--- config.mk ---
export PLATFORM = asap7
export DESIGN_NAME = calc_core_param_flat
export DESIGN_NICKNAME = d
export VERILOG_FILES = /design/src/rtl/calc_core_param_if.sv /design/src/rtl/calc_core_param.sv /design/src/flat_wrapper.sv
export SDC_FILE = /design/constraint.sdc
export NUM_CORES = 1
export LEC_CHECK = 0
export BUFFER_PORTS_ARGS = -buffer_cell BUFx4_ASAP7_75t_R
export CAP_MARGIN = 20
export CORE_MARGIN = 1.2
export CORE_UTILIZATION = 64
export CORNER = BC
export DETAILED_ROUTE_END_ITERATION = 10
export GPL_TIMING_DRIVEN = 0
export PLACE_DENSITY = 0.85
export SKIP_CTS_REPAIR_TIMING = 1
export SLEW_MARGIN = 20
export SYNTH_ARGS = -nofsm -noshare
export SYNTH_HDL_FRONTEND = slang
export SYNTH_SLANG_ARGS = --single-unit
--- constraint.sdc ---
# times in ps, capacitances in fF
create_clock -name Clk -period 1130 [get_ports Clk]
set_input_delay 226 -clock Clk [delete_from_list [all_inputs] [get_ports Clk]]
set_output_delay 226 -clock Clk [all_outputs]
set_load 5 [all_outputs]
--- src/rtl/calc_core_param_if.sv ---
// Keypad-side inputs and display-side outputs of the calculator core.
interface calc_core_param_if #(
    parameter int WIDTH = 16
);
    logic             key_pressed;
    logic [3:0]       key_code;
    logic [WIDTH-1:0] disp_mag;
    logic             disp_neg;
    logic             err;
    logic             busy;
    logic [3:0]       state_dbg;
    logic [7:0]       key_count;

    // Handshake: no valid/ready pair. A key is the rising edge of key_pressed with key_code
    // stable while high; the core takes it only while busy=0, and keys seen while busy=1 are lost.
    modport master (
        output key_pressed, key_code,
        input  disp_mag, disp_neg, err, busy, state_dbg, key_count
    );

    modport slave (
        input  key_pressed, key_code,
        output disp_mag, disp_neg, err, busy, state_dbg, key_count
    );
endinterface

--- src/rtl/calc_core_param.sv ---
// Keypad-driven signed chained calculator: decimal operand entry, add/sub/mul, a restoring
// shift-subtract divider, sign-plus-magnitude display and a latched error flag.
module calc_core_param #(
    parameter int WIDTH   = 16,
    parameter int MAX_ARG = 9999
) (
    input  logic             Clk,
    input  logic             reset,
    calc_core_param_if.slave bus
);
    localparam int W2 = 2 * WIDTH;
    localparam int CW = $clog2(WIDTH);
    localparam logic [WIDTH+3:0] MAX_ARG_W = MAX_ARG;

    typedef enum logic [3:0] {
        S_IDLE     = 4'd0,
        S_DIGIT    = 4'd1,
        S_SHOW_ARG = 4'd5,
        S_CALC     = 4'd6,
        S_SHOW_RES = 4'd7,
        S_CLEAR    = 4'd8,
        S_DIV      = 4'd9,
        S_ERROR    = 4'd15
    } state_t;

    typedef enum logic [2:0] {
        OP_PLUS  = 3'd0,
        OP_MINUS = 3'd1,
        OP_MUL   = 3'd2,
        OP_DIV   = 3'd3,
        OP_LOAD  = 3'd4
    } op_t;

    state_t                  state_q, state_d;
    op_t                     op_q, op_d;
    op_t                     op_next_q, op_next_d;
    logic [WIDTH-1:0]        arg_q, arg_d;
    logic signed [WIDTH-1:0] acc_q, acc_d;
    logic signed [WIDTH-1:0] disp_q, disp_d;
    logic                    entered_q, entered_d;
    logic                    prev_key_q;
    logic [3:0]              key_q, key_d;
    logic                    err_q, err_d;
    logic [7:0]              count_q, count_d;
    logic [WIDTH-1:0]        rem_q, rem_d;
    logic [WIDTH-1:0]        quo_q, quo_d;
    logic [WIDTH-1:0]        dvs_q, dvs_d;
    logic [CW-1:0]           cnt_q, cnt_d;
    logic                    qneg_q, qneg_d;

    logic key_event;
    assign key_event = bus.key_pressed & ~prev_key_q;

    // Digit append, kept wide enough that arg*10+9 never wraps before the limit test.
    logic [WIDTH+3:0] arg_wide;
    logic [WIDTH+3:0] arg_append;
    logic             arg_fits;
    assign arg_wide   = {4'b0000, arg_q};
    assign arg_append = (arg_wide << 3) + (arg_wide << 1) + {{WIDTH{1'b0}}, key_q};
    assign arg_fits   = (arg_append <= MAX_ARG_W);

    logic signed [W2-1:0] acc_w;
    logic signed [W2-1:0] arg_w;
    logic signed [W2-1:0] calc_res;
    logic                 calc_fits;
    assign acc_w = {{WIDTH{acc_q[WIDTH-1]}}, acc_q};
    assign arg_w = {{WIDTH{1'b0}}, arg_q};

    always_comb begin
        calc_res = acc_w;
        case (op_q)
            OP_PLUS:  calc_res = acc_w + arg_w;
            OP_MINUS: calc_res = acc_w - arg_w;
            OP_MUL:   calc_res = acc_w * arg_w;
            OP_LOAD:  calc_res = entered_q ? arg_w : acc_w;
            default:  calc_res = acc_w;
        endcase
    end

    // The exact result fits in WIDTH signed bits iff its top WIDTH+1 bits are all sign copies.
    assign calc_fits = (&calc_res[W2-1:WIDTH-1]) | ~(|calc_res[W2-1:WIDTH-1]);

    logic [WIDTH:0]          rem_sh;
    logic [WIDTH:0]          rem_sub;
    logic                    quo_bit;
    logic [WIDTH-1:0]        quo_step;
    logic signed [WIDTH-1:0] quo_signed;
    logic [WIDTH-1:0]        acc_abs;
    assign rem_sh     = {rem_q, quo_q[WIDTH-1]};
    assign rem_sub    = rem_sh - {1'b0, dvs_q};
    assign quo_bit    = ~rem_sub[WIDTH];
    assign quo_step   = {quo_q[WIDTH-2:0], quo_bit};
    assign quo_signed = quo_step;
    assign acc_abs    = acc_q[WIDTH-1] ? -acc_q : acc_q;

    always_comb begin
        state_d   = state_q;
        op_d      = op_q;
        op_next_d = op_next_q;
        arg_d     = arg_q;
        acc_d     = acc_q;
        disp_d    = disp_q;
        entered_d = entered_q;
        key_d     = key_q;
        err_d     = err_q;
        count_d   = count_q;
        rem_d     = rem_q;
        quo_d     = quo_q;
        dvs_d     = dvs_q;
        cnt_d     = cnt_q;
        qneg_d    = qneg_q;

        case (state_q)
            S_CLEAR: begin
                arg_d     = '0;
                acc_d     = '0;
                op_d      = OP_PLUS;
                op_next_d = OP_PLUS;
                entered_d = 1'b0;
                err_d     = 1'b0;
                disp_d    = '0;
                state_d   = S_IDLE;
            end

            S_IDLE: begin
                if (key_event) begin
                    count_d = count_q + 8'd1;
                    key_d   = bus.key_code;
                    if (bus.key_code <= 4'd9) begin
                        state_d = S_DIGIT;
                    end else begin
                        state_d = S_CALC;
                        case (bus.key_code)
                            4'hA:    op_next_d = OP_DIV;
                            4'hB:    op_next_d = OP_MUL;
                            4'hC:    state_d   = S_CLEAR;
                            4'hD:    op_next_d = OP_LOAD;
                            4'hE:    op_next_d = OP_PLUS;
                            default: op_next_d = OP_MINUS;
                        endcase
                    end
                end
            end

            S_DIGIT: begin
                if (arg_fits) begin
                    arg_d = arg_append[WIDTH-1:0];
                end
                entered_d = 1'b1;
                state_d   = S_SHOW_ARG;
            end

            S_SHOW_ARG: begin
                disp_d  = arg_q;
                state_d = S_IDLE;
            end

            S_CALC: begin
                if (op_q == OP_DIV) begin
                    if (arg_q == '0) begin
                        err_d   = 1'b1;
                        state_d = S_ERROR;
                    end else begin
                        rem_d   = '0;
                        quo_d   = acc_abs;
                        dvs_d   = arg_q;
                        qneg_d  = acc_q[WIDTH-1];
                        cnt_d   = CW'(WIDTH - 1);
                        state_d = S_DIV;
                    end
                end else if (!calc_fits) begin
                    err_d   = 1'b1;
                    state_d = S_ERROR;
                end else begin
                    acc_d     = calc_res[WIDTH-1:0];
                    op_d      = op_next_q;
                    arg_d     = '0;
                    entered_d = 1'b0;
                    state_d   = S_SHOW_RES;
                end
            end

            S_DIV: begin
                rem_d = quo_bit ? rem_sub[WIDTH-1:0] : rem_sh[WIDTH-1:0];
                quo_d = quo_step;
                cnt_d = cnt_q - CW'(1);
                if (cnt_q == '0) begin
                    acc_d     = qneg_q ? -quo_signed : quo_signed;
                    op_d      = op_next_q;
                    arg_d     = '0;
                    entered_d = 1'b0;
                    state_d   = S_SHOW_RES;
                end
            end

            S_SHOW_RES: begin
                disp_d  = acc_q;
                state_d = S_IDLE;
            end

            S_ERROR: begin
                err_d = 1'b1;
                if (key_event && (bus.key_code == 4'hC)) begin
                    count_d = count_q + 8'd1;
                    state_d = S_CLEAR;
                end
            end

            default: state_d = S_CLEAR;
        endcase
    end

    always_ff @(posedge Clk or negedge reset) begin
        if (!reset) begin
            state_q    <= S_CLEAR;
            op_q       <= OP_PLUS;
            op_next_q  <= OP_PLUS;
            arg_q      <= '0;
            acc_q      <= '0;
            disp_q     <= '0;
            entered_q  <= 1'b0;
            prev_key_q <= 1'b0;
            key_q      <= '0;
            err_q      <= 1'b0;
            count_q    <= '0;
            rem_q      <= '0;
            quo_q      <= '0;
            dvs_q      <= '0;
            cnt_q      <= '0;
            qneg_q     <= 1'b0;
        end else begin
            state_q    <= state_d;
            op_q       <= op_d;
            op_next_q  <= op_next_d;
            arg_q      <= arg_d;
            acc_q      <= acc_d;
            disp_q     <= disp_d;
            entered_q  <= entered_d;
            prev_key_q <= bus.key_pressed;
            key_q      <= key_d;
            err_q      <= err_d;
            count_q    <= count_d;
            rem_q      <= rem_d;
            quo_q      <= quo_d;
            dvs_q      <= dvs_d;
            cnt_q      <= cnt_d;
            qneg_q     <= qneg_d;
        end
    end

    // The most negative value has magnitude 2^(WIDTH-1), which still fits unsigned.
    logic [WIDTH-1:0] disp_abs;
    assign disp_abs = disp_q[WIDTH-1] ? -disp_q : disp_q;

    assign bus.disp_mag  = (state_q == S_ERROR) ? '0 : disp_abs;
    assign bus.disp_neg  = (state_q != S_ERROR) && disp_q[WIDTH-1];
    assign bus.err       = err_q;
    assign bus.busy      = (state_q != S_IDLE) && (state_q != S_ERROR);
    assign bus.state_dbg = state_q;
    assign bus.key_count = count_q;
endmodule

--- src/flat_wrapper.sv ---
// flat-port wrapper written by rule: the top's interface ports become plain ports
module calc_core_param_flat 
#(
    parameter int WIDTH   = 16,
    parameter int MAX_ARG = 9999
)
  (Clk, reset, bus_key_pressed, bus_key_code, bus_disp_mag, bus_disp_neg, bus_err, bus_busy, bus_state_dbg, bus_key_count);
  calc_core_param_if #(.WIDTH(WIDTH)) bus_i ();
  input  logic Clk;
  input  logic reset;
  input wire logic [$bits(bus_i.key_pressed)-1:0] bus_key_pressed;
  input wire logic [$bits(bus_i.key_code)-1:0] bus_key_code;
  output wire logic [$bits(bus_i.disp_mag)-1:0] bus_disp_mag;
  output wire logic [$bits(bus_i.disp_neg)-1:0] bus_disp_neg;
  output wire logic [$bits(bus_i.err)-1:0] bus_err;
  output wire logic [$bits(bus_i.busy)-1:0] bus_busy;
  output wire logic [$bits(bus_i.state_dbg)-1:0] bus_state_dbg;
  output wire logic [$bits(bus_i.key_count)-1:0] bus_key_count;
  assign bus_i.key_pressed = bus_key_pressed;
  assign bus_i.key_code = bus_key_code;
  assign bus_disp_mag = bus_i.disp_mag;
  assign bus_disp_neg = bus_i.disp_neg;
  assign bus_err = bus_i.err;
  assign bus_busy = bus_i.busy;
  assign bus_state_dbg = bus_i.state_dbg;
  assign bus_key_count = bus_i.key_count;
  calc_core_param #(.WIDTH(WIDTH), .MAX_ARG(MAX_ARG)) u_core (.Clk(Clk), .reset(reset), .bus(bus_i));
endmodule
==> flow_summary.toml, run 1 <==
[placed_design]
pre_cts_ws_ps = 197
dp.cells = 2762
port-buffer-count = 37
gp_congestion = 0.684
dp_hpwl_um = 6150
place_area_um2 = 306

[timing]
hold_viol_final = 0
fin_worst_skew_ps = 13.1
max_slew_margin_pct = 56.2
worstMarginPinSlew_ps = 140
setup_viol = 0
drv_slew = 0
grt_setup_unrepaired = "false"
fin_tns_setup_ps = 0
fmax_mhz = 1040
fin_crit_ps = 963
final.period_utilization_pct = 85.2
setup_ws_ps = 167

[route]
drt_iter0_markers = 571
num_vias = 22900
first_pass_iters = 4
drc_errors = 0
viasPerCell = 8.20
wirelength_um = 7660
ant_nets = 0
wl_per_cell_um = 2.74

[yosys]
netlist_area_um2 = 292
synthFlopType = "DFFASRHQNx1"
avgSynthCellArea_um2 = 0.119
yosysUniqueCellTypes = 46
async_flop_share_pct = 100
seq_area_frac_synth_pct = 16.4
synthCells = 2442
synth_seq_cells = 126
ys_warn_count = 1

[cts]
path_clk_slew_ps = 12
cts_buffers = 17
clock-root-buffer = "BUFx8"
htree_levels = 4
cts.path.max_buffers = 2
cts_tree = "built"
clkSinkCount = 126
clk_latency_ps = 68

[pwr]
powerDensity_nw_per_um2 = 8910
leakage_uw = 0.213
fin_total_pwr_uw = 2800
max-vdd-ir-drop_uv = 4100

[setup_path]
critPathCapture = "u_core.arg_q[3]$_DFFE_PN0P_"
path_max_fanout = 10
path_buf_inv = 8
r2r_end = "u_core.arg_q[3]$_DFFE_PN0P_"
crit_cells = 28
max_stage_delay_ps = 87
critPathSlowestCell = "FAx1"
cp_top_family = "adder cells"
cp.required_ps = 1178
rr_startpoint = "u_core.arg_q[11]$_DFFE_PN0P_"
critPathKind = "reg2reg"
cpMostUsedCell = "FAx1"
cp-startpoint = "u_core.arg_q[11]$_DFFE_PN0P_"
r2r_cells = 28
arrival_ps = 1011
r2r_slack_ps = 167
crit_path_end_kind = "flip-flop"
crit_path_start_kind = "flip-flop"

[cells_and_area]
fin_nets = 2828
layoutNonFillerInstCount = 2794
fillCellCount = 2185
antenna_cells = 0
finalInstanceArea_um2 = 314
area_delta_synth_final_pct = 7.69
drive_gt1_share_pct = 34.7

[flow_run]
maxCapViolations = 0

[grt]
grt_pass1_wl_um = 11500
grt.total_usage_pct = 16.3
overflow = 0
grt_max_degree = 64
grt_pass1_vias = 20600

[outcome]
status = "finished, final reports clean"

[floorplan]
die_w_um = 23.8
rows = 78
core_um2 = 448
die_y_um = 23.8
ios = 38
die_area_um2 = 564
start_util_pct = 65.1

[hold_path]
hp-class = "reg2reg"
## Yosys cell counts (77+ instances only)
cell type / instances / area share, %
AND2x2: 96 / 2.9
AO21x1: 109 / 3.3
BUFx2: 158 / 3.9
DFFASRHQNx1: 126 / 16
FAx1: 196 / 14
INVx1: 406 / 6.1
NAND2x1: 95 / 2.8
NOR2x1: 265 / 7.9
OA21x2: 77 / 2.7
OR2x2: 94 / 2.8
OR3x1: 90 / 2.7
XNOR2x2: 173 / 9.5
XOR2x2: 85 / 4.7
## sequential cells by signal, indices dropped and copies added (netlist names)
| name | count |
|---|---|
| u_core.op_next_q | 3 |
| u_core.cnt_q | 4 |
| u_core.prev_key_q | 1 |
| u_core.dvs_q | 16 |
| u_core.key_q | 4 |
| u_core.acc_q | 16 |
| u_core.qneg_q | 1 |
| u_core.arg_q | 16 |
| u_core.quo_q | 16 |
| u_core.rem_q | 16 |
| u_core.entered_q | 1 |
| u_core.disp_q | 16 |
| u_core.bus.key_count | 8 |
| u_core.bus.err | 1 |
| u_core.bus.state_dbg | 4 |
| u_core.op_q | 3 |
## power breakdown
group / internal [uW] / switching (uW)
sequential: 208 / 55.3
clock: 151 / 99.6
combinational: 1020 / 1270
## worst min path at each step
stage	end	start	depth (start not counted)
after floorplan	u_core.rem_q[8]$_DFFE_PN0P_	u_core.rem_q[8]$_DFFE_PN0P_	1
after global placement	u_core.rem_q[8]$_DFFE_PN0P_	u_core.rem_q[8]$_DFFE_PN0P_	1
after detailed placement	u_core.rem_q[8]$_DFFE_PN0P_	u_core.rem_q[8]$_DFFE_PN0P_	1
after CTS	u_core.rem_q[8]$_DFFE_PN0P_	u_core.rem_q[8]$_DFFE_PN0P_	1
after global routing	u_core.rem_q[8]$_DFFE_PN0P_	u_core.rem_q[8]$_DFFE_PN0P_	1
final	u_core.rem_q[8]$_DFFE_PN0P_	u_core.rem_q[8]$_DFFE_PN0P_	1
## stage by stage
step	utilization, %	hold slack (ps)
5_1_grt	70.1	41.8
3_3_place_gp	68.2	38.6
4_1_cts	70.1	40.1
2_1_floorplan	-	37.3
3_5_place_dp	68.3	39.9
6_report	70.1	40.5
## final cells by class
class / instances / area (um2) / area share, %
timing repair buffer: 39 / 4.42 / 1.41
tie: 126 / 5.51 / 1.75
tap: 156 / 4.55 / 1.45
sequential: 126 / 47.8 / 15.2
clock inverter: 14 / 2.52 / 0.803
inverter: 406 / 17.8 / 5.65
clock buffer: 18 / 5.48 / 1.74
buffer: 166 / 12.4 / 3.95
multi-input combinational: 1743 / 214 / 68.0
## routing by layer
layer | up-vias | share of wire (%) | routed length, um | global-route usage, %
M2 | 12600 | 27 | 2100 | 35.3
M3 | 2345 | 51 | 3890 | 34.3
M6 | 2 | 0.22 | 17 | 0.120
M4 | 241 | 18 | 1380 | 5.90
M7 | - | 0 | 0 | 0
M1 | 7695 | - | - | -
M5 | 16 | 3.5 | 266 | 3.80
## logic make-up (layout without fill, tap and decap cells)
group           after synthesis  in the layout  share of synthesized area (%)
compound gates              461            461                           19.0
xor+xnor                    260            260                           14.3
fa+ha+maj                   261            261                           16.6
buf+inv                     572            643                           10.3
flops                       126            126                           16.4
other cells                   1            126                         0.0150
simple gates                761            761                           23.3
## placed cells by master, fill, tap and decap left out, types with 4 or more instances in the layout
cell           n
XOR2x2        85
AOI22x1        6
NAND3x1        6
XNOR2x2      173
AO221x1       27
OR4x1         17
BUFx2        158
AND4x1        24
AOI211x1      10
FAx1         196
OR3x1         90
AOI21x1       18
AO21x1       109
OA21x2        77
MAJx2         65
AO31x2         6
AOI221x1       5
OA22x2        30
INVx1        406
AND3x1        59
OR5x1          6
AO22x1        19
INVx5          5
OAI22x1       35
BUFx16f       18
AND5x1         7
BUFx3          4
NOR2x1       265
BUFx4         37
AND2x2        96
TIEHIx1      126
NAND2x1       95
OR2x2         94
AO32x1        18
OA222x2        8
OAI21x1       50
OA211x2       34
DFFASRHQNx1  126
No activity file was read; power rests on OpenSTA's default activity.
==> inputs of run 2 (changes only) <==
- CORE_ASPECT_RATIO: unset -> 1.1
- CORE_MARGIN: 1.2 -> 1
- clock period: 1130 -> 1150 ps (I/O delays scaled with it)
==> run 2 against run 1 <==
Net effect:
- first-iteration DRC count rose by 1.2%
- maximum frequency is 2.1% higher
- sequential power shrank 2%
- critical endpoint is now u_core.arg_q[1]$_DFFE_PN0P_
- clock skew shrank 7.5 ps
- non-clock buffer count stayed put
- utilization fell by 0.32 points
- worst hold slack lost 2.2 ps
- worst setup slack better by 40 ps
- die area decreased by 3.3%
- cell count grew 0.25%
- sequential share of layout area about the same
- power fell by 2.6%
==> flow_summary.toml, run 2 (synthesis results as in run 1) <==
[outcome]
status = "finished, final reports clean"

[cts]
path_clk_slew_ps = 9
clock-root-buffer = "BUFx8"
cts_buffers = 17
cts.path.max_buffers = 2
htree_levels = 4
clkSinkCount = 126
cts_tree = "built"
clk_latency_ps = 61

[pwr]
powerDensity_nw_per_um2 = 8690
swShare_pct = 49.7
fin_total_pwr_uw = 2730
leakage_uw = 0.213
seqPwrFrac_pct = 9.5
clock_power_share_pct = 9.3
max-vdd-ir-drop_uv = 4330
comb_power_share_pct = 81.2
p_int_uw = 1370
switchingPower_uw = 1350

[grt]
grt_pass1_wl_um = 11100
grt.total_usage_pct = 16.1
overflow = 0
grt_pass1_vias = 21000
grt_max_degree = 127

[setup_path]
crit_path_start_kind = "flip-flop"
cp_top_family = "adder cells"
cpMostUsedCell = "FAx1"
max_stage_delay_ps = 54
rr_startpoint = "u_core.arg_q[0]$_DFFE_PN0P_"
r2r_slack_ps = 207
crit_path_end_kind = "flip-flop"
cp.required_ps = 1194
r2r_end = "u_core.arg_q[1]$_DFFE_PN0P_"
r2r_cells = 29
path_buf_inv = 7
arrival_ps = 987
critPathKind = "reg2reg"
path_max_fanout = 10
critPathSlowestCell = "FAx1"

[placed_design]
place_area_um2 = 306
dp_hpwl_um = 5760
port-buffer-count = 37
gp_congestion = 0.676

[timing]
fin_tns_setup_ps = 0
grt_setup_unrepaired = "false"
worstMarginPinSlew_ps = 132
fmax_mhz = 1060
fin_crit_ps = 943
fin_worst_skew_ps = 5.60
hold_viol_final = 0
final.period_utilization_pct = 82.0
drv_slew = 0
max_slew_margin_pct = 58.7
setup_viol = 0

[floorplan]
die_w_um = 22.4
ios = 38
start_util_pct = 64.9
die_area_um2 = 545
die_y_um = 24.4
core_um2 = 450
rows = 82

[hold_path]
worstHoldPathCells = 1
min_from = "u_core.key_q[0]$_DFFE_PN0P_"
hp-class = "reg2reg"
hold_end = "u_core.arg_q[0]$_DFFE_PN0P_"

[cells_and_area]
layout_commonest_cell = "INVx1"
fin_util_pct = 69.8
fin_nets = 2828
multi_input_area_um2 = 214
antenna_cells = 0
fillCellCount = 2181
finalInstanceArea_um2 = 314
drive_gt1_share_pct = 34.7
final-seq-area_um2 = 47.8
final_cell_mix = "INVx1, NOR2x1, FAx1"
area_delta_synth_final_pct = 7.54

[route]
num_vias = 22600
drc_errors = 0
wirelength_um = 7250
first_pass_iters = 6
viasPerCell = 8.08
drt_iter0_markers = 578
ant_nets = 0
wl_per_cell_um = 2.59

[flow_run]
maxCapViolations = 0
[run 2: cell types whose count changed in the layout (fill, tap and decap cells not counted), sizes merged]
| cell | previous run | this run |
|---|---|---|
| INV | 415 | 412 |
| BUF | 223 | 230 |
| CKINVDC | 5 | 0 |
[run 2: worst max path at each step]
stage,from,end,slack (ps),cells after the start
finish,u_core.arg_q[0]$_DFFE_PN0P_,u_core.arg_q[1]$_DFFE_PN0P_,207,29
global route,u_core.arg_q[0]$_DFFE_PN0P_,u_core.arg_q[1]$_DFFE_PN0P_,184,29
CTS,u_core.arg_q[0]$_DFFE_PN0P_,u_core.arg_q[3]$_DFFE_PN0P_,223,29
detailed placement,u_core.arg_q[0]$_DFFE_PN0P_,u_core.arg_q[1]$_DFFE_PN0P_,225,29
global placement,u_core.arg_q[0]$_DFFE_PN0P_,u_core.arg_q[1]$_DFFE_PN0P_,235,29
floorplan,u_core.arg_q[0]$_DFFE_PN0P_,u_core.acc_q[11]$_DFFE_PN0P_,325,31
[run 2: stage by stage]
step                std cells  hold WS, ps  worst slack, ps
finish                   2801         38.4              207
global route             2801         38.9              184
CTS                      2799         38.9              223
detailed placement       2768         38.9              225
global placement         2768         38.5              235
floorplan                2567         37.3              325
[run 2: layout make-up]
cell class / count / area share (%)
plain buffers: 166 / 3.96
clock buffers: 25 / 2.16
clock inverters: 6 / 0.177
inverters: 406 / 5.66
multi-input cells: 1743 / 68.1
flip-flops and latches: 126 / 15.2
well taps: 164 / 1.52
tie cells: 126 / 1.76
repair buffers: 39 / 1.41
[run 2: layer usage]
layer  routed length (um)  track usage (%)
M6                     15           0.0453
M2                   1990             34.5
M7                     16            0.135
M5                    299             4.31
M4                   1190             4.51
M3                   3740             35.1
[run 2: power by group through the flow]
stage	clock, uW	combinational, uW	sequential (uW)
after global routing	261	2280	261
after floorplan	0	1940	251
after global placement	0	2160	258
final	255	2210	258
after CTS	255	2190	258
after detailed placement	0	2180	260
[run 2: worst register-to-register path: cells and delay by family (launching register included)]
family | cells | stage delay, ps
buffers and inverters | 7 | 196
AO/OA/AOI/OAI | 7 | 187
AND/OR/NAND/NOR | 6 | 164
adder cells (fa/ha/maj) | 7 | 275
flip-flops | 1 | 50
XOR/XNOR | 2 | 56
